The PDK used here is IHP SG13G2 with a modified .lib file: the timing, capacitance and power values were changed, while the .lef, .gds and wire RC files are unchanged. All results below are for the modified .lib, and differ from what the original PDK gives.

--- src/rtl/ef_sram_pkg.sv ---
// Shared types, default geometry and helpers for the EF SRAM array controller.
package ef_sram_pkg;

  localparam int DEF_NB        = 32;
  localparam int DEF_NA        = 10;
  localparam int DEF_NM        = 4;
  localparam int DEF_PWRUP_CYC = 16;

  localparam int NBY  = DEF_NB / 8;
  localparam int NSEL = $clog2(DEF_NM);
  localparam int AW   = DEF_NA + NSEL;

  typedef enum logic {
    PWRUP = 1'b0,
    RUN   = 1'b1
  } state_t;

  // One mask bit becomes the eight bit-enables of its byte lane.
  function automatic logic [7:0] byte_bit_en(input logic mask_bit);
    return {8{mask_bit}};
  endfunction

endpackage

--- src/rtl/ef_sram_rsp_fifo.sv ---
// Two-entry synchronous FIFO that buffers read data between macro capture and the response port.
module ef_sram_rsp_fifo #(
  parameter int W = 32
) (
  input  logic         CLKin,
  input  logic         RSTin,
  input  logic         i_push,
  input  logic [W-1:0] i_push_data,
  input  logic         i_pop,
  output logic [W-1:0] o_pop_data,
  output logic         o_full,
  output logic         o_empty,
  output logic [1:0]   o_count
);

  logic [W-1:0] r_mem [2];
  logic         r_wptr;
  logic         r_rptr;
  logic [1:0]   r_count;
  logic         w_do_push;
  logic         w_do_pop;

  assign w_do_pop  = i_pop & ~o_empty;
  assign w_do_push = i_push & (~o_full | w_do_pop);

  // NOTE: the storage array has no reset; only pointers and count do, and the head is ignored while empty.
  always_ff @(posedge CLKin) begin
    if (w_do_push) r_mem[r_wptr] <= i_push_data;
  end

  always_ff @(posedge CLKin) begin
    if (RSTin) begin
      r_wptr  <= 1'b0;
      r_rptr  <= 1'b0;
      r_count <= 2'd0;
    end else begin
      if (w_do_push) r_wptr <= ~r_wptr;
      if (w_do_pop)  r_rptr <= ~r_rptr;
      case ({w_do_push, w_do_pop})
        2'b10:   r_count <= r_count + 2'd1;
        2'b01:   r_count <= r_count - 2'd1;
        default: r_count <= r_count;
      endcase
    end
  end

  assign o_pop_data = r_mem[r_rptr];
  assign o_full     = (r_count == 2'd2);
  assign o_empty    = (r_count == 2'd0);
  assign o_count    = r_count;

endmodule

--- src/rtl/ef_sram_array_ctrl.sv ---
// Handshaked controller for NM depth-tiled EF SRAM macros: decode, bit enables,
// WLOFF power-up sequencing and credit-limited read-response buffering.
module ef_sram_array_ctrl
  import ef_sram_pkg::*;
#(
  parameter int NB        = DEF_NB,
  parameter int NA        = DEF_NA,
  parameter int NM        = DEF_NM,
  parameter int PWRUP_CYC = DEF_PWRUP_CYC,
  localparam int NBYTE    = NB / 8,
  localparam int NSELB    = $clog2(NM),
  localparam int SELW     = (NSELB > 0) ? NSELB : 1,
  localparam int ADW      = NA + NSELB
) (
  input  logic             CLKin,
  input  logic             RSTin,
  input  logic             req_valid,
  output logic             req_ready,
  input  logic             req_we,
  input  logic [ADW-1:0]   req_addr,
  input  logic [NB-1:0]    req_wdata,
  input  logic [NBYTE-1:0] req_wmask,
  output logic             rsp_valid,
  input  logic             rsp_ready,
  output logic [NB-1:0]    rsp_rdata,
  output logic             init_done,
  output logic [NM-1:0]    sram_EN,
  output logic             sram_R_WB,
  output logic [NA-1:0]    sram_AD,
  output logic [NB-1:0]    sram_DI,
  output logic [NB-1:0]    sram_BEN,
  input  logic [NM*NB-1:0] sram_DO,
  output logic             sram_WLOFF,
  output logic             sram_TM,
  output logic             sram_SM,
  output logic             sram_WLBI,
  output logic             sram_ScanInCC,
  output logic             sram_ScanInDL,
  output logic             sram_ScanInDR
);

  localparam int CNTW = $clog2(PWRUP_CYC + 1);

  state_t          r_state;
  state_t          w_state_nxt;
  logic [CNTW-1:0] r_pwr_cnt;
  logic            w_run;

  logic [SELW-1:0] w_bank;
  logic [SELW-1:0] r_bank;
  logic            w_fire;
  logic            w_rd_fire;
  logic            r_rd_pending;
  logic [NB-1:0]   w_capture;

  logic            w_push;
  logic            w_pop;
  logic [NB-1:0]   w_fifo_rdata;
  logic            w_fifo_full;
  logic            w_fifo_empty;
  logic [1:0]      w_fifo_count;
  logic [2:0]      w_outstanding;

  // NOTE: every flop is written with <= so all registers sample pre-edge values together.
  always_ff @(posedge CLKin) begin
    if (RSTin) r_state <= PWRUP;
    else       r_state <= w_state_nxt;
  end

  // NOTE: each always_comb assigns its outputs a default first, so no path can infer a latch.
  always_comb begin
    w_state_nxt = r_state;
    case (r_state)
      PWRUP:   if (r_pwr_cnt == CNTW'(PWRUP_CYC - 1)) w_state_nxt = RUN;
      RUN:     w_state_nxt = RUN;
      default: w_state_nxt = PWRUP;
    endcase
  end

  always_comb begin
    sram_WLOFF = 1'b1;
    init_done  = 1'b0;
    if (r_state == RUN) begin
      sram_WLOFF = 1'b0;
      init_done  = 1'b1;
    end
  end

  always_ff @(posedge CLKin) begin
    if (RSTin)                 r_pwr_cnt <= '0;
    else if (r_state == PWRUP) r_pwr_cnt <= r_pwr_cnt + 1'b1;
  end

  assign w_run = (r_state == RUN);

  generate
    if (NSELB > 0) begin : g_bank_sel
      assign w_bank = req_addr[ADW-1:NA];
    end else begin : g_single_bank
      assign w_bank = 1'b0;
    end
  endgenerate

  // Credits count reads in flight plus buffered responses; a same-cycle pop frees one.
  assign w_pop         = rsp_valid & rsp_ready;
  assign w_outstanding = {2'b00, r_rd_pending} + {1'b0, w_fifo_count};
  assign req_ready     = w_run && ((w_outstanding - {2'b00, w_pop}) < 3'd2);

  assign w_fire    = req_valid & req_ready;
  assign w_rd_fire = w_fire & ~req_we;

  always_comb begin
    sram_EN = '0;
    if (w_fire && (!req_we || (|req_wmask))) sram_EN[w_bank] = 1'b1;
  end

  always_comb begin
    sram_BEN = '0;
    for (int i = 0; i < NBYTE; i++) begin
      sram_BEN[i*8 +: 8] = req_we ? byte_bit_en(req_wmask[i]) : 8'h00;
    end
  end

  assign sram_R_WB     = ~req_we;
  assign sram_AD       = req_addr[NA-1:0];
  assign sram_DI       = req_wdata;
  assign sram_TM       = 1'b0;
  assign sram_SM       = 1'b0;
  assign sram_WLBI     = 1'b0;
  assign sram_ScanInCC = 1'b0;
  assign sram_ScanInDL = 1'b0;
  assign sram_ScanInDR = 1'b0;

  // The bank of an accepted read is remembered so its macro output can be picked a cycle later.
  always_ff @(posedge CLKin) begin
    if (RSTin) begin
      r_rd_pending <= 1'b0;
      r_bank       <= '0;
    end else begin
      r_rd_pending <= w_rd_fire;
      if (w_rd_fire) r_bank <= w_bank;
    end
  end

  assign w_capture = sram_DO[int'(r_bank)*NB +: NB];
  assign w_push    = r_rd_pending & (~w_fifo_full | w_pop);

  ef_sram_rsp_fifo #(
    .W (NB)
  ) u_rsp_fifo (
    .CLKin       (CLKin),
    .RSTin       (RSTin),
    .i_push      (w_push),
    .i_push_data (w_capture),
    .i_pop       (w_pop),
    .o_pop_data  (w_fifo_rdata),
    .o_full      (w_fifo_full),
    .o_empty     (w_fifo_empty),
    .o_count     (w_fifo_count)
  );

  assign rsp_valid = ~w_fifo_empty;
  assign rsp_rdata = w_fifo_empty ? '0 : w_fifo_rdata;

endmodule
--- config.mk ---
export PLATFORM = ihp-sg13g2
export DESIGN_NAME = ef_sram_array_ctrl
export DESIGN_NICKNAME = d
export VERILOG_FILES = /design/src/rtl/ef_sram_pkg.sv /design/src/rtl/ef_sram_rsp_fifo.sv /design/src/rtl/ef_sram_array_ctrl.sv
export SDC_FILE = /design/constraint.sdc
export NUM_CORES = 1
export LEC_CHECK = 0
export BUFFER_PORTS_ARGS = -buffer_cell sg13g2_buf_2
export CAP_MARGIN = 20
export CORE_MARGIN = 20
export CORE_UTILIZATION = 28
export CTS_BUF_LIST = sg13g2_buf_8
export DETAILED_ROUTE_END_ITERATION = 7
export LIB_FILES = /design/modified/sg13g2_stdcell_typ_1p20V_25C.lib
export PLACE_DENSITY = 0.63
export RECOVER_POWER = 25
export SETUP_SLACK_MARGIN = 0.5
export SYNTH_ARGS = -nofsm -noshare
export SYNTH_HDL_FRONTEND = slang
export SYNTH_SLANG_ARGS = --single-unit
--- constraint.sdc ---
create_clock -name CLKin -period 1.9 [get_ports CLKin]
set_input_delay 0.19 -clock CLKin [delete_from_list [all_inputs] [get_ports CLKin]]
set_output_delay 0.19 -clock CLKin [all_outputs]
set_load 0.005 [all_outputs]
--- ihp-sg13g2_excerpts/config.mk ---
# From ihp-sg13g2/config.mk (excerpt)
# A value set with ?= is a default, which the design's own settings replace.
export DONT_USE_CELLS += \
sg13g2_lgcp_1 \
sg13g2_sighold \
sg13g2_slgcp_1 \
sg13g2_dfrbp_2
export IO_PLACER_V ?= Metal2
export IO_PLACER_H ?= Metal3
export MIN_ROUTING_LAYER    ?= Metal2
export MAX_ROUTING_LAYER    ?= Metal5
--- ihp-sg13g2_excerpts/tech.lef ---
# From ihp-sg13g2/lef/sg13g2_tech.lef (excerpt)
LAYER Metal1
  TYPE ROUTING ;
  DIRECTION HORIZONTAL ;
  PITCH 0.42 ;
  WIDTH 0.16 ;
END Metal1
LAYER Metal2
  TYPE ROUTING ;
  DIRECTION VERTICAL ;
  PITCH 0.48 ;
  WIDTH 0.20 ;
END Metal2
LAYER Metal3
  TYPE ROUTING ;
  DIRECTION HORIZONTAL ;
  PITCH 0.42 ;
  WIDTH 0.20 ;
END Metal3
LAYER Metal4
  TYPE ROUTING ;
  DIRECTION VERTICAL ;
  PITCH 0.48 ;
  WIDTH 0.20 ;
END Metal4
LAYER Metal5
  TYPE ROUTING ;
  DIRECTION HORIZONTAL ;
  PITCH 0.42 ;
  WIDTH 0.20 ;
END Metal5
# From ihp-sg13g2/lef/sg13g2_stdcell.lef (excerpt)
SITE CoreSite
  CLASS CORE ;
  SIZE 0.48 BY 3.78 ;
END CoreSite
--- ihp-sg13g2_excerpts/setRC.tcl ---
# From ihp-sg13g2/setRC.tcl (excerpt)
# kohm/um and pF/um, for estimates until the routed wires are extracted.
set_layer_rc -layer Metal2 -resistance 2.53519E-03 -capacitance 1.69121E-04
set_layer_rc -layer Metal3 -resistance 1.54329E-03 -capacitance 1.82832E-04
set_layer_rc -layer Metal4 -resistance 6.31424E-04 -capacitance 1.66454E-04
set_layer_rc -layer Metal5 -resistance 6.84051E-04 -capacitance 8.57431E-05
set_wire_rc -signal -resistance 2.07259E-03 -capacitance 1.73072E-04
set_wire_rc -clock -resistance 2.48603E-03 -capacitance 1.44812E-04
--- ihp-sg13g2_excerpts/modified/cells.lib ---
/* modified .lib (not the original values) */
/* An excerpt, not the whole library; the values are the modified ones that the flow read. It holds,
   for a selection of cell families, the type with the most total area after synthesis of the first
   run. It also covers part of the worst setup path after layout of the first run. Delay tables are
   given for some arcs of that path, cut to the rows and columns near its slews and loads. Where
   several tables fit an arc's edges, the slowest sets its delay; tables that set no delay on this
   path are left out. The other tables are samples, cut to their first index points. Everything else
   is left out. */
/* /design/modified/sg13g2_stdcell_typ_1p20V_25C.lib (modified) */
library (sg13g2_stdcell_typ_1p20V_25C) {
  delay_model : table_lookup;
  capacitive_load_unit (1,pf);
  leakage_power_unit : "1pW";
  time_unit : "1ns";
  voltage_unit : "1V";
  nom_voltage : 1.2;
  power_lut_template (POWER_7x7ds1) {
    variable_1 : input_transition_time;
    variable_2 : total_output_net_capacitance;
  }
  lu_table_template (TIMING_DELAY_7x7ds1) {
    variable_1 : input_net_transition;
    variable_2 : total_output_net_capacitance;
  }
  power_lut_template (passive_POWER_7x1ds1) {
    variable_1 : input_transition_time;
  }
  cell (sg13g2_a21oi_1) {
    area : 9.072;
    cell_leakage_power : 147.675;
    pin (Y) {
      direction : "output";
      function : "!((A1*A2)+B1)";
      max_capacitance : 0.3;
      timing () {
        related_pin : "B1";
        timing_sense : negative_unate;
        timing_type : combinational;
        when : "(A1 * !A2)";
        cell_fall (TIMING_DELAY_7x7ds1) {
          index_1 ("0.0186, 0.0966, 0.174");
          index_2 ("0.001, 0.0234");
          values ( \
            "0.0111305, 0.0371766", \
            "0.0220242, 0.0602615", \
            "0.0278212, 0.0775095" \
          );
        }
      }
    }
    pin (A1) {
      direction : "input";
      capacitance : 0.00229058;
    }
    pin (A2) {
      direction : "input";
      capacitance : 0.00231761;
    }
    pin (B1) {
      direction : "input";
      capacitance : 0.0021875;
    }
  }
  cell (sg13g2_and2_1) {
    area : 9.072;
    cell_leakage_power : 169.26;
    pin (X) {
      direction : "output";
      function : "(A*B)";
      max_capacitance : 0.3;
      timing () {
        related_pin : "A";
        timing_sense : positive_unate;
        timing_type : combinational;
        cell_rise (TIMING_DELAY_7x7ds1) {
          index_1 ("0.0186, 0.0966, 0.174");
          index_2 ("0.001, 0.0234");
          values ( \
            "0.0351377, 0.0715935", \
            "0.0521982, 0.0891699", \
            "0.0633938, 0.100803" \
          );
        }
      }
    }
    pin (A) {
      direction : "input";
      capacitance : 0.00211032;
    }
    pin (B) {
      direction : "input";
      capacitance : 0.00210498;
    }
  }
  cell (sg13g2_buf_1) {
    area : 7.2576;
    cell_leakage_power : 266.967;
    pin (X) {
      direction : "output";
      function : "A";
      max_capacitance : 0.3;
      timing () {
        related_pin : "A";
        timing_sense : positive_unate;
        timing_type : combinational;
        cell_rise (TIMING_DELAY_7x7ds1) {
          index_1 ("0.0966, 0.174, 0.3294, 0.6408");
          index_2 ("0.001, 0.0234, 0.039");
          values ( \
            "0.0572523, 0.102967, 0.133084", \
            "0.0716137, 0.117838, 0.147897", \
            "0.0917065, 0.139866, 0.169868", \
            "0.118719, 0.171816, 0.201561" \
          );
        }
        cell_fall (TIMING_DELAY_7x7ds1) {
          index_1 ("0.0186, 0.0966");
          index_2 ("0.0234, 0.039");
          values ( \
            "0.0744448, 0.0985141", \
            "0.0980738, 0.122189" \
          );
        }
      }
      internal_power () {
        related_pin : "A";
        rise_power (POWER_7x7ds1) {
          index_1 ("0.0186, 0.0966");
          index_2 ("0.001, 0.0234, 0.039");
          values ( \
            "0.00417153, 0.00447083, 0.00446314", \
            "0.00397343, 0.00421875, 0.00427481" \
          );
        }
      }
    }
    pin (A) {
      direction : "input";
      capacitance : 0.00153911;
    }
  }
  cell (sg13g2_buf_2) {
    area : 9.072;
    pin (X) {
      direction : "output";
      function : "A";
      max_capacitance : 0.6;
      timing () {
        related_pin : "A";
        timing_sense : positive_unate;
        timing_type : combinational;
        cell_fall (TIMING_DELAY_7x7ds1) {
          index_1 ("0.0186, 0.0966, 0.174");
          index_2 ("0.001, 0.0468");
          values ( \
            "0.0421229, 0.0845719", \
            "0.0671568, 0.110503", \
            "0.0836156, 0.128276" \
          );
        }
      }
    }
    pin (A) {
      direction : "input";
      capacitance : 0.0017811;
    }
  }
  cell (sg13g2_dfrbpq_1) {
    area : 48.9888;
    cell_leakage_power : 714.722;
    pin (Q) {
      direction : "output";
      function : "IQ";
      max_capacitance : 0.3;
      timing () {
        related_pin : "CLK";
        timing_sense : non_unate;
        timing_type : rising_edge;
        cell_fall (TIMING_DELAY_7x7ds1) {
          index_1 ("0.0186, 0.0966, 0.174");
          index_2 ("0.001, 0.0234, 0.039");
          values ( \
            "0.0894853, 0.121288, 0.141364", \
            "0.111299, 0.143175, 0.16333", \
            "0.125963, 0.157822, 0.177955" \
          );
        }
      }
    }
    pin (CLK) {
      direction : "input";
      capacitance : 0.0025758;
      internal_power () {
        rise_power (passive_POWER_7x1ds1) {
          index_1 ("0.0186, 0.0966");
          values ( \
            "0.00784323, 0.00756895" \
          );
        }
      }
    }
    pin (D) {
      direction : "input";
      capacitance : 0.00132025;
    }
    pin (RESET_B) {
      direction : "input";
      capacitance : 0.00473059;
    }
    ff (IQ,IQN) {
      clear : "RESET_B'";
      clocked_on : "CLK";
      next_state : "D";
    }
  }
  cell (sg13g2_inv_1) {
    area : 5.4432;
    cell_leakage_power : 145.537;
    pin (Y) {
      direction : "output";
      function : "!(A)";
      max_capacitance : 0.3;
      timing () {
        related_pin : "A";
        timing_sense : negative_unate;
        timing_type : combinational;
        cell_rise (TIMING_DELAY_7x7ds1) {
          index_1 ("0.0186, 0.0966");
          index_2 ("0.001, 0.0234");
          values ( \
            "0.0166574, 0.0687665", \
            "0.0322651, 0.103177" \
          );
        }
      }
    }
    pin (A) {
      direction : "input";
      capacitance : 0.00255203;
    }
  }
  cell (sg13g2_mux4_1) {
    area : 38.1024;
    cell_leakage_power : 576.569;
    pin (X) {
      direction : "output";
      function : "(A0*(!S0*!S1))+(A1*(S0*!S1))+(A2*(!S0*S1))+(A3*(S0*S1))";
      max_capacitance : 0.3;
      timing () {
        related_pin : "A0";
        timing_sense : positive_unate;
        timing_type : combinational;
        cell_rise (TIMING_DELAY_7x7ds1) {
          index_1 ("0.0186, 0.0966");
          index_2 ("0.001, 0.0234, 0.039");
          values ( \
            "0.120994, 0.191114, 0.230685", \
            "0.149992, 0.220231, 0.259817" \
          );
        }
      }
      internal_power () {
        related_pin : "S1";
        rise_power (POWER_7x7ds1) {
          index_1 ("0.0186, 0.0966, 0.174");
          index_2 ("0.001, 0.0234");
          values ( \
            "0.00572608, 0.00595647", \
            "0.005952, 0.00623105", \
            "0.0061614, 0.00637246" \
          );
        }
      }
    }
    pin (A0) {
      direction : "input";
      capacitance : 0.00250416;
    }
    pin (A1) {
      direction : "input";
      capacitance : 0.00248377;
    }
    pin (A2) {
      direction : "input";
      capacitance : 0.00250295;
    }
    pin (A3) {
      direction : "input";
      capacitance : 0.00255853;
    }
    pin (S0) {
      direction : "input";
      capacitance : 0.0074239;
    }
    pin (S1) {
      direction : "input";
      capacitance : 0.00451624;
    }
  }
  cell (sg13g2_nand2b_1) {
    area : 9.072;
    cell_leakage_power : 339.552;
    pin (Y) {
      direction : "output";
      function : "!(!A_N*B)";
      max_capacitance : 0.3;
      timing () {
        related_pin : "A_N";
        timing_sense : positive_unate;
        timing_type : combinational;
        cell_rise (TIMING_DELAY_7x7ds1) {
          index_1 ("0.0186, 0.0966");
          index_2 ("0.001, 0.0234, 0.039");
          values ( \
            "0.0333375, 0.0752403, 0.103094", \
            "0.0546823, 0.0969504, 0.124924" \
          );
        }
      }
    }
    pin (A_N) {
      direction : "input";
      capacitance : 0.0017489;
    }
    pin (B) {
      direction : "input";
      capacitance : 0.00235979;
    }
  }
  cell (sg13g2_nor2_1) {
    area : 7.2576;
    cell_leakage_power : 196.529;
    pin (Y) {
      direction : "output";
      function : "!(A+B)";
      max_capacitance : 0.3;
      timing () {
        related_pin : "A";
        timing_sense : negative_unate;
        timing_type : combinational;
        cell_rise (TIMING_DELAY_7x7ds1) {
          index_1 ("0.0186, 0.0966");
          index_2 ("0.039, 0.0648");
          values ( \
            "0.197022, 0.308159", \
            "0.220591, 0.332178" \
          );
        }
      }
    }
    pin (A) {
      direction : "input";
      capacitance : 0.00304068;
    }
    pin (B) {
      direction : "input";
      capacitance : 0.00291906;
    }
  }
  cell (sg13g2_o21ai_1) {
    area : 9.072;
    cell_leakage_power : 338.129;
    pin (Y) {
      direction : "output";
      function : "!((A1+A2)*B1)";
      max_capacitance : 0.3;
      timing () {
        related_pin : "A1";
        timing_sense : negative_unate;
        timing_type : combinational;
        cell_rise (TIMING_DELAY_7x7ds1) {
          index_1 ("0.0186, 0.0966, 0.174");
          index_2 ("0.001, 0.0234, 0.039");
          values ( \
            "0.0581521, 0.194555, 0.287956", \
            "0.082953, 0.222748, 0.316395", \
            "0.0990791, 0.246876, 0.340865" \
          );
        }
      }
    }
    pin (A1) {
      direction : "input";
      capacitance : 0.00236009;
    }
    pin (A2) {
      direction : "input";
      capacitance : 0.00233842;
    }
    pin (B1) {
      direction : "input";
      capacitance : 0.00224674;
    }
  }
  cell (sg13g2_or3_1) {
    area : 12.7008;
    cell_leakage_power : 164.596;
    pin (X) {
      direction : "output";
      function : "(A+B+C)";
      max_capacitance : 0.3;
      timing () {
        related_pin : "A";
        timing_sense : positive_unate;
        timing_type : combinational;
        cell_rise (TIMING_DELAY_7x7ds1) {
          index_1 ("0.0186, 0.0966, 0.174");
          index_2 ("0.001, 0.0234");
          values ( \
            "0.0335693, 0.0687424", \
            "0.0548298, 0.090208", \
            "0.0692843, 0.10523" \
          );
        }
      }
    }
    pin (A) {
      direction : "input";
      capacitance : 0.00225698;
    }
    pin (B) {
      direction : "input";
      capacitance : 0.00219904;
    }
    pin (C) {
      direction : "input";
      capacitance : 0.00209068;
    }
  }
  cell (sg13g2_tiehi) {
    area : 7.2576;
    cell_leakage_power : 122.519;
    pin (L_HI) {
      direction : "output";
      function : "1";
    }
  }
  cell (sg13g2_xnor2_1) {
    area : 14.5152;
    cell_leakage_power : 276.569;
    pin (Y) {
      direction : "output";
      function : "!(A^B)";
      max_capacitance : 0.3;
      timing () {
        related_pin : "A";
        timing_sense : non_unate;
        timing_type : combinational;
        cell_rise (TIMING_DELAY_7x7ds1) {
          index_1 ("0.0186, 0.0966");
          index_2 ("0.001, 0.0234");
          values ( \
            "0.0478686, 0.164045", \
            "0.0721053, 0.192353" \
          );
        }
      }
    }
    pin (A) {
      direction : "input";
      capacitance : 0.00511583;
    }
    pin (B) {
      direction : "input";
      capacitance : 0.00463036;
    }
  }
}
Results with the modified .lib:
[Yosys cells after proc, flatten, opt, wreduce, memory -nomap -nowiden]
Memories as Yosys holds them, arrays and structs flattened. A register that Yosys moved wholly into a read port is not among the register bits.
Cells that the tools add are included.
Widths: inputs -> output; s select.
Word-level totals
  flip-flop bits (word level): 13
  RAM bits: 64
  input bits: 181
  output and inout port bits: 121
  logic and storage cells: 60
  memories: 1
Cells by class
  add/sub/neg operators: 5
  $lt $le $gt $ge: 3
  eq/ne operators: 4
  shift operators: 1
  mux-type cells: 17
  bitwise logic cells: 14
  reduce and logical (&&, ||, !) cells: 8
Memory list
  u_rsp_fifo.r_mem: words 2, width 32, rd ports 1, clocked after memory_dff 1, wr ports 1, RTL line ef_sram_rsp_fifo.sv:16  | logic [W-1:0] r_mem [2];
Operators by type and width (number)
  $shiftx 128x8->32: 1
  $mux 32: 1
  $mux 8: 4
  $mux 1: 8
  $and 1x1->1: 6
  $not 1->1: 6
  $add 5x1->5 const B: 1
  $eq 5x4->1 const B: 1
  $eq 2x2->1 const B: 2
  $mux 4: 1
  $pmux 2 s2: 1
  $reduce_or 4->1: 1
  $add 1x2->3: 1
  $logic_and 1x1->1: 3
  $lt 2x3->1 const B: 1
  $lt 3x2->1 const B: 1
  $sub 3x1->3: 1
  $add 2x1->2 const B: 1
  $demux 1 s2: 1
  $eq 2x1->1 const B: 1
  $ge 2x1->1 const B: 1
  $logic_not 2->1: 1
  $or 1x1->1: 2
  $pmux 1 s2: 1
  other kinds (4): 4

[Depth between registers and ports, before layout]
Gate-level depths: netlist of the first run.
  word-level depth: 9
  depth in mapped cells: 7
  depth with buffers taken out: 5

[Hierarchy]
Synthesis of the first run repeated with hierarchy kept, for this count alone.
Unflattened totals
  cells, all modules: 424
  area, all modules: 8986.7 µm²
Modules (own cells, without submodules)
  ef_sram_rsp_fifo: times used 1, cells each 208, area each 5826.0 µm², sequential area each 3380.2 µm²
  ef_sram_array_ctrl: times used 1, cells each 216, area each 3160.7 µm², sequential area each 440.9 µm²

[Worst setup path after synthesis of the first run]
OpenSTA, ideal clock, no wires.
  path kind: input-to-reg
  start point: input port rsp_ready
  end point: memory u_rsp_fifo.r_mem[0][10]
  library setup time: 0.068 ns
  data arrival time: 0.622 ns
  required time: 1.832 ns
  setup slack: 1.211 ns
  stages on the path: 6
  path buffers: 3
  cells stage by stage: buf_2 -> o21ai_1 -> nor2_1 -> buf_8 -> buf_16 -> mux2_1
Between the ends
  longest elaborated chain between the ends: 6
  elaborated cells between the ends (all ways): 8
  those cells by class: 2 x mux; 6 x bitwise
RTL lines
  from (decl): RTL line ef_sram_array_ctrl.sv:24  | input logic rsp_ready,
  $and 1x1->1 (*): RTL line ef_sram_array_ctrl.sv:105  | assign w_pop = rsp_valid & rsp_ready;
  $or 1x1->1 / $and 1x1->1 (equally long branches): RTL line ef_sram_array_ctrl.sv:146, ef_sram_rsp_fifo.sv:23
  $and 1x1->1 / $or 1x1->1 (equally long branches): RTL line ef_sram_array_ctrl.sv:146, ef_sram_rsp_fifo.sv:24
  $and 1x1->1 (*): RTL line ef_sram_rsp_fifo.sv:24  | assign w_do_push = i_push & (~o_full | w_do_pop);
  $mux 1 (*): RTL line ef_sram_rsp_fifo.sv:28  | if (w_do_push) r_mem[r_wptr] <= i_push_data;
  $mux 1 (not written as such) (*): RTL line ef_sram_rsp_fifo.sv:28
  to (decl): RTL line ef_sram_rsp_fifo.sv:16
Mark *: on every way between the ends. The rest lies on a longest branch, timed or not.

[Final worst setup path of the first run]
  start point: register u_rsp_fifo.r_count[1] (netlist: u_rsp_fifo.o_count[1])
  end point: output port rsp_rdata[6]
Between the ends
  longest elaborated chain between the ends: 2
RTL lines
  from (decl): RTL line ef_sram_rsp_fifo.sv:19  | logic [1:0] r_count;
  from (signal assigned): RTL line ef_sram_rsp_fifo.sv:40  | 2'b10: r_count <= r_count + 2'd1;
  from (signal assigned): RTL line ef_sram_rsp_fifo.sv:41  | 2'b01: r_count <= r_count - 2'd1;
  from (signal assigned): RTL line ef_sram_rsp_fifo.sv:42  | default: r_count <= r_count;
  $logic_not 2->1: RTL line ef_sram_rsp_fifo.sv:49  | assign o_empty = (r_count == 2'd0);
  $mux 32: RTL line ef_sram_array_ctrl.sv:163  | assign rsp_rdata = w_fifo_empty ? '0 : w_fifo_rdata;
  to (decl): RTL line ef_sram_array_ctrl.sv:25  | output logic [NB-1:0] rsp_rdata,
No other way between the ends.

[Cells and area after synthesis of the first run, for the excerpt's cell types]
Instances and area
  dfrbpq_1: number 78, area of all instances 3821.1 µm²
  mux4_1: number 32, area of all instances 1219.3 µm²
  buf_1: number 96, area of all instances 696.7 µm²
  a21oi_1: number 38, area of all instances 344.7 µm²
  nand2b_1: number 35, area of all instances 317.5 µm²
  nor2_1: number 16, area of all instances 116.1 µm²
  xnor2_1: number 6, area of all instances 87.1 µm²
  and2_1: number 5, area of all instances 45.4 µm²
  inv_1: number 7, area of all instances 38.1 µm²
  o21ai_1: number 3, area of all instances 27.2 µm²
  buf_2: number 2, area of all instances 18.1 µm²
  or3_1: number 1, area of all instances 12.7 µm²
  tiehi: number 1, area of all instances 7.3 µm²
  types not in the excerpt (13): number 136, area of all instances 2102.9 µm²
  all cells: number 456, area of all instances 8854.3 µm²

[Cell delays on the worst setup path of the routed design of the first run]
With extracted wires. A load is pins plus wire; the timer also models wire resistance, so a delay can differ from the table's value at that load.
Start of the path
  path kind: reg-to-output
  launch clock arrival: 0.1282 ns
Arcs
  dfrbpq_1: pins CLK->Q, edges rise->fall, wire delay to the input 0.0000 ns, input transition 0.0180 ns, fanout 2, load capacitance 0.0053 pF, cell delay 0.0954 ns
  buf_1: pins A->X, edges fall->fall, wire delay to the input 0.0000 ns, input transition 0.0150 ns, fanout 8, load capacitance 0.0268 pF, cell delay 0.0786 ns
  nor2_1: pins A->Y, edges fall->rise, wire delay to the input 0.0000 ns, input transition 0.0614 ns, fanout 8, load capacitance 0.0462 pF, cell delay 0.2407 ns
  buf_1: pins A->X, edges rise->rise, wire delay to the input 0.0007 ns, input transition 0.2904 ns, fanout 7, load capacitance 0.0346 pF, cell delay 0.1556 ns
  buf_1: pins A->X, edges rise->rise, wire delay to the input 0.0007 ns, input transition 0.1020 ns, fanout 7, load capacitance 0.0283 pF, cell delay 0.1130 ns
  a21oi_1: pins B1->Y, edges rise->fall, wire delay to the input 0.0006 ns, input transition 0.0838 ns, fanout 1, load capacitance 0.0056 pF, cell delay 0.0277 ns
  buf_2: pins A->X, edges fall->fall, wire delay to the input 0.0001 ns, input transition 0.0256 ns, fanout 1, load capacitance 0.0090 pF, cell delay 0.0518 ns
End of the path
  data arrival time: 0.8932 ns
  required time: 1.7100 ns
  setup slack: 0.8168 ns

Results with the modified .lib:
==> flow_metrics.env, run 1 <==
export IMPL_status="complete, but fails checks"
export IMPL_violations="max-fanout violations"
export IMPL_drv_fanout=1
export IMPL_die_area_um2=47400
export IMPL_r2r_end="u_rsp_fifo.r_mem[0][4]$_DFFE_PP_"
export IMPL_hold_viol_final=0
export IMPL_cp_start_kind="flip-flop"
export IMPL_ys_seq_area_frac=0.432
export IMPL_die_h_um=218
export IMPL_slew_violations=0
export IMPL_slew_headroom=0.864
export IMPL_crit_arrival_ps=890
export IMPL_r2r_slack_ps=910
export IMPL_fin_skew_ps=2.30
export IMPL_io_buffers=211
export IMPL_wire_per_inst_um=29.0
export IMPL_globalRouteOverflowTotal=0
export IMPL_ys_ff_latch=78
export IMPL_grt_pass1_vias=3912
export IMPL_nets=873
export IMPL_crit_family="buffers and inverters"
export IMPL_hold_path_endpoint="r_state$_SDFF_PP0_"
export IMPL_path_buf_inv=4
export IMPL_maxCapViolations=0
export IMPL_cts_setup_buffers=0
export IMPL_routed_wl_um=20100
export IMPL_routabilityCongestion=0.608
export IMPL_post_route_period_util=0.570
export IMPL_cp_depth=6
export IMPL_worstPathMaxFanout=8
export IMPL_ctsHoldBuffers=0
export IMPL_rr_startpoint="u_rsp_fifo.o_count[0]$_SDFFE_PP0P_"
export IMPL_syn_mean_instance_area_um2=19.4
export IMPL_worstMarginPinSlew_ps=340
export IMPL_h_tree_depth=4
export IMPL_grt_pass1_wl_um=28600
export IMPL_worstSetupEndpointType="output port"
export IMPL_netlist_instances=456
export IMPL_clk_latency_ps=130
export IMPL_tapCellCount=0
export IMPL_dieWidth_um=218
export IMPL_max_stage_delay_ps=240
export IMPL_drtIter0Drc=94
export IMPL_crit_required_ps=1710
export IMPL_first_pass_iters=4
export IMPL_postRouteAntennaNets=0
export IMPL_cts_path_max_buffers=2
export IMPL_p_total_w=0.00267
export IMPL_rows=46
export IMPL_yosysWarnings=1
export IMPL_power_density_nw_per_um2=246
export IMPL_syn_area_um2=8850
export IMPL_leakagePower_nw=2720
export IMPL_area_growth_pct=22.8
export IMPL_coreArea_um2=30900
export IMPL_regArea_um2=3820
export IMPL_hold_path_class="flip-flop to flip-flop"
export IMPL_setup_viol=0
export IMPL_cts_sinks=78
export IMPL_finalSetupTns_ps=0
export IMPL_dpl_cell_area_um2=10500
export IMPL_whs_path_depth=2
export IMPL_hpwl_um=16900
export IMPL_multi_input_area_um2=3820
export IMPL_grt_usage=0.0553
export IMPL_vias=3509
export IMPL_max_freq_mhz=923
export IMPL_cts_root_buf="buf_8"
export IMPL_pin_count=302
export IMPL_r2r_cells=6
export IMPL_crit_type="flip-flop to output port"
export IMPL_cts_tree="built"
export IMPL_fill_cells=1967
export IMPL_grt_max_degree=17
export IMPL_rsz0062_at_grt="no"
export IMPL_vdd_ir_drop_max_mv=2.81
export IMPL_initial_core_util=0.287
export IMPL_design_area_um2=10900
export IMPL_mostFrequentLayoutCell="buf_2"
export IMPL_ys_types=26
export IMPL_path_clk_slew_ps=20
export IMPL_final_cell_mix="buf_2, dfrbpq_1, tiehi"
export IMPL_drive_gt1_frac=0.329
export IMPL_vias_per_cell=5.07
export IMPL_layout_min_cycle_time_ps=1080
export IMPL_slowest_stage="nor2_1"
export IMPL_cts_buffers=17
export IMPL_route_detailed_drc=0
export IMPL_antenna_found_initial=0
export IMPL_cp_common_cell="buf_1"
export IMPL_n_antenna_cell=0
export IMPL_path_cells="buf_1 -> nor2_1 -> buf_1 -> buf_1 -> a21oi_1 -> buf_2"
export IMPL_hold_start="r_pwr_cnt[4]$_SDFFE_PP0N_"
export IMPL_cts_resized=0
-- cell families after synthesis --
group                     Yosys count  share of synthesized area
and+or+nand+nor                   111                      0.105
muxes                              98                      0.273
xor gates and xnor gates            7                     0.0115
buffers and inverters             119                      0.135
other                               2                    0.00164
DFF                                78                      0.432
AOI/OAI and AO/OA                  41                     0.0420
-- flip-flops by register name (all words and copies together) (netlist names), named ones only --
register / flops
r_bank: 2
r_pwr_cnt: 5
r_rd_pending: 1
r_state: 1
u_rsp_fifo.o_count: 2
u_rsp_fifo.r_mem: 64
u_rsp_fifo.r_rptr: 1
u_rsp_fifo.r_wptr: 1
-- final cells by class --
type                       count  area share
tie                           84      0.0561
clock inverter                 2     0.00100
clock buffer                  17      0.0369
timing repair buffer         247       0.200
inverter                       7     0.00350
sequential                    78       0.351
multi-input combinational    257       0.351
-- per-layer routing --
metal   track usage  vias up  routed length [µm]  share of wire
Metal1            -     1975                   -              -
Metal2        0.122     1508                9930           0.49
Metal3        0.100       26               10100           0.50
Metal4     0.000925        0                  77         0.0038
Metal5            0        -                   0              0
-- through the flow --
| stage | utilization | cells | setup slack (ps) | hold WS (ps) |
|---|---|---|---|---|
| CTS | 0.352 | 692 | 760 | 185 |
| detailed placement | 0.339 | 673 | 775 | 180 |
| finish | 0.352 | 692 | 817 | 184 |
| global route | 0.352 | 692 | 677 | 201 |
| global placement | 0.339 | 673 | 805 | 180 |
| floorplan | - | 538 | 1210 | 171 |
-- how the worst max path moves through the flow --
| stage | startpoint | end |
|---|---|---|
| global placement | rsp_ready | u_rsp_fifo.r_mem[1][9]$_DFFE_PP_ |
| global route | u_rsp_fifo.o_count[1]$_SDFFE_PP0P_ | rsp_rdata[6] |
| detailed placement | rsp_ready | u_rsp_fifo.r_mem[0][4]$_DFFE_PP_ |
| finish | u_rsp_fifo.o_count[1]$_SDFFE_PP0P_ | rsp_rdata[6] |
| floorplan | rsp_ready | u_rsp_fifo.r_mem[0][10]$_DFFE_PP_ |
| CTS | u_rsp_fifo.o_count[1]$_SDFFE_PP0P_ | rsp_rdata[6] |
-- cells in the mapped netlist, drive strengths merged --
| cell | count | area share |
|---|---|---|
| and2 | 5 | 0.0051 |
| or3 | 1 | 0.0014 |
| nor2b | 5 | 0.0051 |
| nor2 | 16 | 0.013 |
| nand3b | 1 | 0.0014 |
| nor3 | 5 | 0.0051 |
| tiehi | 1 | 0.00082 |
| dfrbpq | 78 | 0.43 |
| o21ai | 3 | 0.0031 |
| xor2 | 1 | 0.0016 |
| nor4 | 5 | 0.0061 |
| a21oi | 38 | 0.039 |
| mux4 | 32 | 0.14 |
| xnor2 | 6 | 0.0098 |
| inv | 7 | 0.0043 |
| nand3 | 1 | 0.0010 |
| nand2b | 35 | 0.036 |
| mux2 | 66 | 0.14 |
| buf | 112 | 0.13 |
| tielo | 1 | 0.00082 |
| or2 | 1 | 0.0010 |
| nand2 | 36 | 0.030 |
-- worst register-to-register path: cells and delay by family, from the launching register on --
kind,cells,stage delay [ps]
AO/OA/AOI/OAI,1,80
flip-flops,1,130
buffers and inverters,2,280
AND/OR/NAND/NOR,2,270
multiplexers,1,170
-- power breakdown --
part | internal [W] | switching [W] | total [W]
clock | 0.000480 | 0.000379 | 0.000861
sequential | 0.00162 | 0.0000105 | 0.00163
combinational | 0.000103 | 0.0000830 | 0.000186
Note: power is estimated with default switching activity, not from simulation.
==> run 2: changes to the inputs <==
--- a/config.mk
+++ b/config.mk
@@ -12,7 +12,7 @@
 export CTS_BUF_LIST = sg13g2_buf_8
 export DETAILED_ROUTE_END_ITERATION = 7
 export LIB_FILES = /design/modified/sg13g2_stdcell_typ_1p20V_25C.lib
-export PLACE_DENSITY = 0.63
+export PLACE_DENSITY = 0.65
 export RECOVER_POWER = 25
 export SETUP_SLACK_MARGIN = 0.5
 export SYNTH_ARGS = -nofsm -noshare
==> constraint.sdc (replaced) <==
create_clock -name CLKin -period 0.9 [get_ports CLKin]
set_input_delay 0.09 -clock CLKin [delete_from_list [all_inputs] [get_ports CLKin]]
set_output_delay 0.09 -clock CLKin [all_outputs]
set_load 0.005 [all_outputs]
Results with the modified .lib:
==> flow_metrics.env, run 2 (synthesis results as in run 1) <==
export IMPL_status="complete, but fails checks"
export IMPL_violations="max-fanout violations"
export IMPL_drv_fanout=1
export IMPL_setup_viol=0
export IMPL_finalSetupTns_ps=0
export IMPL_drive_gt1_frac=0.452
export IMPL_cp_start_kind="flip-flop"
export IMPL_routed_wl_um=21600
export IMPL_crit_type="flip-flop to flip-flop"
export IMPL_rr_startpoint="r_rd_pending$_SDFF_PP0_"
export IMPL_antenna_found_initial=0
export IMPL_cts_path_max_buffers=2
export IMPL_h_tree_depth=4
export IMPL_mostFrequentLayoutCell="buf_2"
export IMPL_maxCapViolations=0
export IMPL_worstMarginPinSlew_ps=137
export IMPL_pin_count=302
export IMPL_largest_reg_flops=64
export IMPL_io_buffers=211
export IMPL_grt_max_degree=17
export IMPL_globalRouteOverflowTotal=0
export IMPL_die_h_um=218
export IMPL_vias_per_cell=4.90
export IMPL_route_detailed_drc=0
export IMPL_vias=3710
export IMPL_max_freq_mhz=1460
export IMPL_wire_per_inst_um=28.5
export IMPL_final_setup_worst_slack_ps=215
export IMPL_slew_violations=0
export IMPL_drtIter0Drc=117
export IMPL_crit_start="r_rd_pending$_SDFF_PP0_"
export IMPL_initial_core_util=0.287
export IMPL_rows=46
export IMPL_r2r_cells=8
export IMPL_ctsHoldBuffers=0
export IMPL_cts_buffers=17
export IMPL_r2r_slack_ps=220
export IMPL_dieWidth_um=218
export IMPL_slew_headroom=0.945
export IMPL_crit_arrival_ps=750
export IMPL_cts_sinks=78
export IMPL_nets=925
export IMPL_worstPathMaxFanout=6
export IMPL_final_cell_mix="buf_2, tiehi, dfrbpq_1"
export IMPL_fill_cells=1882
export IMPL_post_route_period_util=0.761
export IMPL_die_area_um2=47400
export IMPL_layout_min_cycle_time_ps=685
export IMPL_hold_path_class="input pin to flip-flop"
export IMPL_fin_skew_ps=2.06
export IMPL_area_growth_pct=44.7
export IMPL_cts_tree="built"
export IMPL_dp_slack_ps=66.2
export IMPL_grt_pass1_wl_um=30800
export IMPL_cts_root_buf="buf_8"
export IMPL_n_antenna_cell=0
export IMPL_post_route_util=0.415
export IMPL_crit_required_ps=970
export IMPL_regMostFlops="u_rsp_fifo.r_mem"
export IMPL_hpwl_um=17400
export IMPL_r2r_end="u_rsp_fifo.r_mem[1][10]$_DFFE_PP_"
export IMPL_vdd_ir_drop_max_mv=29.3
export IMPL_power_density_nw_per_um2=452
export IMPL_clk_latency_ps=130
export IMPL_rsz0062_at_grt="yes"
export IMPL_hold_viol_final=0
export IMPL_tapCellCount=0
export IMPL_reg_top3="u_rsp_fifo.r_mem x64, r_pwr_cnt x5"
export IMPL_routabilityCongestion=0.593
export IMPL_endpoint="u_rsp_fifo.r_mem[1][10]$_DFFE_PP_"
export IMPL_leakagePower_nw=2570
export IMPL_grt_usage=0.0599
export IMPL_postRouteAntennaNets=0
export IMPL_grt_pass1_vias=4160
export IMPL_coreArea_um2=30900
export IMPL_worstSetupEndpointType="flip-flop"
export IMPL_first_pass_iters=4
export IMPL_path_clk_slew_ps=20
run 2: cell types whose count changed in the layout (fill, tap and decap cells not counted), moves of 7 or more:
cell	previous run	this run
a21oi_1	38	6
a21oi_2	0	32
buf_16	0	14
buf_8	17	55
dfrbpq_1	78	71
dfrbpq_2	0	7
inv_1	9	20
run 2: layer usage:
metal / up-vias / wire (µm) / track usage
Metal1: 2096 / - / -
Metal2: 1583 / 11200 / 0.138
Metal3: 31 / 10200 / 0.103
Metal4: 0 / 194 / 0.00185
Metal5: - / 0 / 0
run 2: layout make-up:
cell class	count	area (µm²)	area share
clock buffers	17	401	0.0313
clock inverters	15	81.6	0.00637
inverters	7	56.2	0.00439
multi-input cells	257	4100	0.320
flip-flops and latches	78	3830	0.299
tie cells	84	610	0.0476
repair buffers	299	3730	0.291
run 2: repair_timing:
item	in CTS	in global routing
pin swaps	11	13
setup buffers	27	12
setup endpoints to repair	112	123
gates resized for setup	163	25
run 2: worst min path at each step:
stage          slack, ps                                 end                          startpoint  cells after the start
2_1_floorplan        180           r_pwr_cnt[0]$_SDFFE_PP0N_           r_pwr_cnt[0]$_SDFFE_PP0N_                      2
3_3_place_gp         180  u_rsp_fifo.o_count[1]$_SDFFE_PP0P_  u_rsp_fifo.o_count[0]$_SDFFE_PP0P_                      2
3_5_place_dp         180  u_rsp_fifo.o_count[1]$_SDFFE_PP0P_  u_rsp_fifo.o_count[0]$_SDFFE_PP0P_                      2
4_1_cts               40             r_rd_pending$_SDFF_PP0_                               RSTin                      2
5_1_grt               30             r_rd_pending$_SDFF_PP0_                               RSTin                      2
6_report              50             r_rd_pending$_SDFF_PP0_                               RSTin                      2
run 2: critical path, stage by stage (launching register included):
cell and delay [ps]:
dfrbpq_2 110, buf_2 50, buf_1 40, o21ai_1 40, buf_2 60, nor2_2 60, buf_8 70, buf_1 50
mux2_1 140
run 2: through the flow:
step	instance area [µm²]	power (W)	std cells	hold WS (ps)
global route	12800	0.00605	757	34.6
floorplan	9590	0.00367	538	175
detailed placement	10600	0.00384	686	180
CTS	12600	0.00585	745	37.3
finish	12800	0.00579	757	49.5
global placement	10600	0.00383	686	177
run 2: power by group:
part / switching, W / internal [W]
registers: 0.0000230 / 0.00341
logic: 0.000181 / 0.000219
clock network: 0.000905 / 0.00104
total: 0.00111 / 0.00468
==> run 3: changes to the inputs <==
--- a/config.mk
+++ b/config.mk
@@ -5,6 +5,7 @@
 export SDC_FILE = /design/constraint.sdc
 export NUM_CORES = 1
 export LEC_CHECK = 0
+export ABC_AREA = 1
 export BUFFER_PORTS_ARGS = -buffer_cell sg13g2_buf_2
 export CAP_MARGIN = 20
 export CORE_MARGIN = 20
@@ -12,7 +13,7 @@
 export CTS_BUF_LIST = sg13g2_buf_8
 export DETAILED_ROUTE_END_ITERATION = 7
 export LIB_FILES = /design/modified/sg13g2_stdcell_typ_1p20V_25C.lib
-export PLACE_DENSITY = 0.65
+export PLACE_DENSITY = 0.62
 export RECOVER_POWER = 25
 export SETUP_SLACK_MARGIN = 0.5
 export SYNTH_ARGS = -nofsm -noshare
==> constraint.sdc (replaced) <==
create_clock -name CLKin -period 0.8 [get_ports CLKin]
set_input_delay 0.08 -clock CLKin [delete_from_list [all_inputs] [get_ports CLKin]]
set_output_delay 0.08 -clock CLKin [all_outputs]
set_load 0.005 [all_outputs]
Results with the modified .lib:
==> flow_metrics.env, run 3 <==
export IMPL_r2r_slack_ps=170
export IMPL_syn_area_um2=10000
export IMPL_dieWidth_um=229
export IMPL_crit_type="flip-flop to output port"
export IMPL_worstPathMaxFanout=4
export IMPL_grt_pass1_vias=5365
export IMPL_mostFrequentLayoutCell="buf_2"
export IMPL_comb_power_share=0.090
export IMPL_status="complete, but fails checks"
export IMPL_vias=5146
export IMPL_cts_sinks=78
export IMPL_synth_ff_type="dfrbpq_1"
export IMPL_routed_wl_metal3_um=12100
export IMPL_cts_tree="built"
export IMPL_die_area_um2=52400
export IMPL_power_switching_w=0.00135
export IMPL_rsz0062_at_grt="yes"
export IMPL_ys_types=27
export IMPL_nets=1219
export IMPL_crit_required_ps=720
export IMPL_ctsHoldBuffers=0
export IMPL_sw_frac_of_total=0.200
export IMPL_finalSetupTns_ps=0
export IMPL_route_detailed_drc=0
export IMPL_post_route_period_util=0.826
export IMPL_drtIter0Drc=179
export IMPL_synth_area_leaders="dfrbpq_1, a21oi_1, o21ai_1, nor2_2, buf_1"
export IMPL_tapCellCount=0
export IMPL_coreArea_um2=34900
export IMPL_drv_fanout=1
export IMPL_netlist_instances=739
export IMPL_seq_power_share=0.589
export IMPL_cts_root_buf="buf_8"
export IMPL_grt_pass1_wl_um=35500
export IMPL_globalRouteOverflowTotal=0
export IMPL_grt_max_degree=17
export IMPL_hpwl_um=20000
export IMPL_power_density_nw_per_um2=499
export IMPL_yosysTopAreaCell="dfrbpq_1"
export IMPL_cts_buffers=17
export IMPL_final_cell_mix="buf_2, a21oi_1, inv_1"
export IMPL_routabilityCongestion=0.618
export IMPL_reg_top3="u_rsp_fifo.r_mem x64, r_pwr_cnt x5"
export IMPL_leakagePower_nw=3010
export IMPL_crit_arrival_ps=580
export IMPL_cts_path_max_buffers=2
export IMPL_slew_headroom=0.931
export IMPL_clk_latency_ps=130
export IMPL_cp_start_kind="flip-flop"
export IMPL_vias_per_cell=4.91
export IMPL_regMostFlops="u_rsp_fifo.r_mem"
export IMPL_worstSetupEndpointType="output port"
export IMPL_whs_path_depth=2
export IMPL_yosysWarnings=1
export IMPL_postRouteAntennaNets=0
export IMPL_r2r_end="r_rd_pending$_SDFF_PP0_"
export IMPL_hold_viol_final=0
export IMPL_synth_most_common_cell="a21oi_1"
export IMPL_fill_cells=2283
export IMPL_antenna_found_initial=0
export IMPL_maxCapViolations=0
export IMPL_layout_min_cycle_time_ps=661
export IMPL_first_pass_iters=4
export IMPL_p_int_w=0.00539
export IMPL_grt_usage=0.0605
export IMPL_io_buffers=211
export IMPL_drive_gt1_frac=0.423
export IMPL_n_antenna_cell=0
export IMPL_dpl_cell_area_um2=11700
export IMPL_largest_reg_flops=64
export IMPL_wl_metal4_um=222
export IMPL_ys_ff_latch=78
export IMPL_die_h_um=229
export IMPL_fin_skew_ps=3.19
export IMPL_h_tree_depth=4
export IMPL_design_area_um2=13500
export IMPL_setup_viol=0
export IMPL_slew_violations=0
export IMPL_crit_start="u_rsp_fifo.o_count[0]$_SDFFE_PP0P_"
export IMPL_netlist_area_leader_share=0.382
export IMPL_syn_mean_instance_area_um2=13.5
export IMPL_rows=49
export IMPL_ys_seq_area_frac=0.382
export IMPL_rr_startpoint="u_rsp_fifo.o_count[0]$_SDFFE_PP0P_"
export IMPL_metal2Wirelength_um=12700
export IMPL_wire_per_inst_um=23.8
export IMPL_r2r_cells=11
export IMPL_max_freq_mhz=1510
export IMPL_endpoint="sram_EN[3]"
export IMPL_worstMarginPinSlew_ps=174
export IMPL_routed_wl_um=25000
export IMPL_initial_core_util=0.286
export IMPL_area_growth_pct=35.0
export IMPL_hold_path_class="input pin to flip-flop"
export IMPL_violations="max-fanout violations"
export IMPL_path_clk_slew_ps=20
export IMPL_vdd_ir_drop_max_mv=11.0
export IMPL_clock_power_share=0.321
export IMPL_synthTopCellsByCount="a21oi_1, inv_1, o21ai_1"
export IMPL_pin_count=302
-- run 3: changes by cell type after synthesis, moves of 35 or more --
cell     before  now
mux2_1       66    0
inv_1         7  105
a21oi_2       0   35
nor2_2        0   57
a21oi_1      38  138
o21ai_1       3   96
-- run 3: area by class of cell --
type / instances / area (µm²) / area share
Clock buffer: 17 / 401 / 0.0297
Clock inverter: 13 / 70.8 / 0.00524
Inverter: 113 / 706 / 0.0522
Multi-Input combinational cell: 420 / 4130 / 0.306
Sequential cell: 78 / 3830 / 0.284
Tie cell: 84 / 610 / 0.0451
Timing Repair Buffer: 324 / 3760 / 0.278
-- run 3: timing repair --
item / CTS / global route
resized for setup: 132 / 45
pin swaps: 23 / 12
setup buffers: 24 / 7
setup endpoints to repair: 150 / 151
-- run 3: critical path, stage by stage (launching register included) --
cell	delay, ps
dfrbpq_2	110
buf_1	50
a21oi_1	30
inv_1	30
a21oi_2	40
nand4_1	70
nor2_1	60
buf_2	60
-- run 3: cells by family after synthesis --
logic type	count (synthesis)	share of synthesized area
AO/OA/AOI/OAI	269	0.263
buffers and inverters	239	0.215
AND/OR/NAND/NOR	150	0.137
flip-flops	78	0.382
other	2	0.00145
XOR/XNOR	1	0.00145
-- run 3: worst min-delay path by stage --
| stage | startpoint | to | slack, ps |
|---|---|---|---|
| after floorplan | req_addr[10] | r_bank[0]$_SDFFE_PP0P_ | 140 |
| after global placement | req_addr[6] | sram_AD[6] | 160 |
| after detailed placement | req_addr[6] | sram_AD[6] | 160 |
| after CTS | RSTin | r_state$_SDFF_PP0_ | 40 |
| after global routing | RSTin | r_state$_SDFF_PP0_ | 40 |
| final | RSTin | r_state$_SDFF_PP0_ | 60 |
-- run 3: per-stage QoR --
stage	setup slack, ps	std cells	hold WS, ps	total power, W	util
after floorplan	316	821	140	0.00430	-
after global placement	152	988	160	0.00450	0.335
after detailed placement	136	988	160	0.00451	0.335
after CTS	123	1042	35.0	0.00676	0.375
after global routing	73.1	1049	39.0	0.00705	0.387
final	139	1049	58.9	0.00674	0.387
-- run 3: layer usage --
metal   GRT usage  vias to the layer above  part of all wire
Metal5          0                        -                 0
Metal4    0.00118                        0            0.0089
Metal3      0.109                       66              0.48
Metal2      0.134                     2190              0.51
Metal1          -                     2890                 -
-- run 3: power groups by stage --
stage	Combinational [W]	Sequential, W	Clock, W
floorplan	0.000321	0.00397	0
global placement	0.000512	0.00399	0
detailed placement	0.000522	0.00399	0
CTS	0.000551	0.00397	0.00224
global route	0.000674	0.00398	0.00239
finish	0.000604	0.00397	0.00216
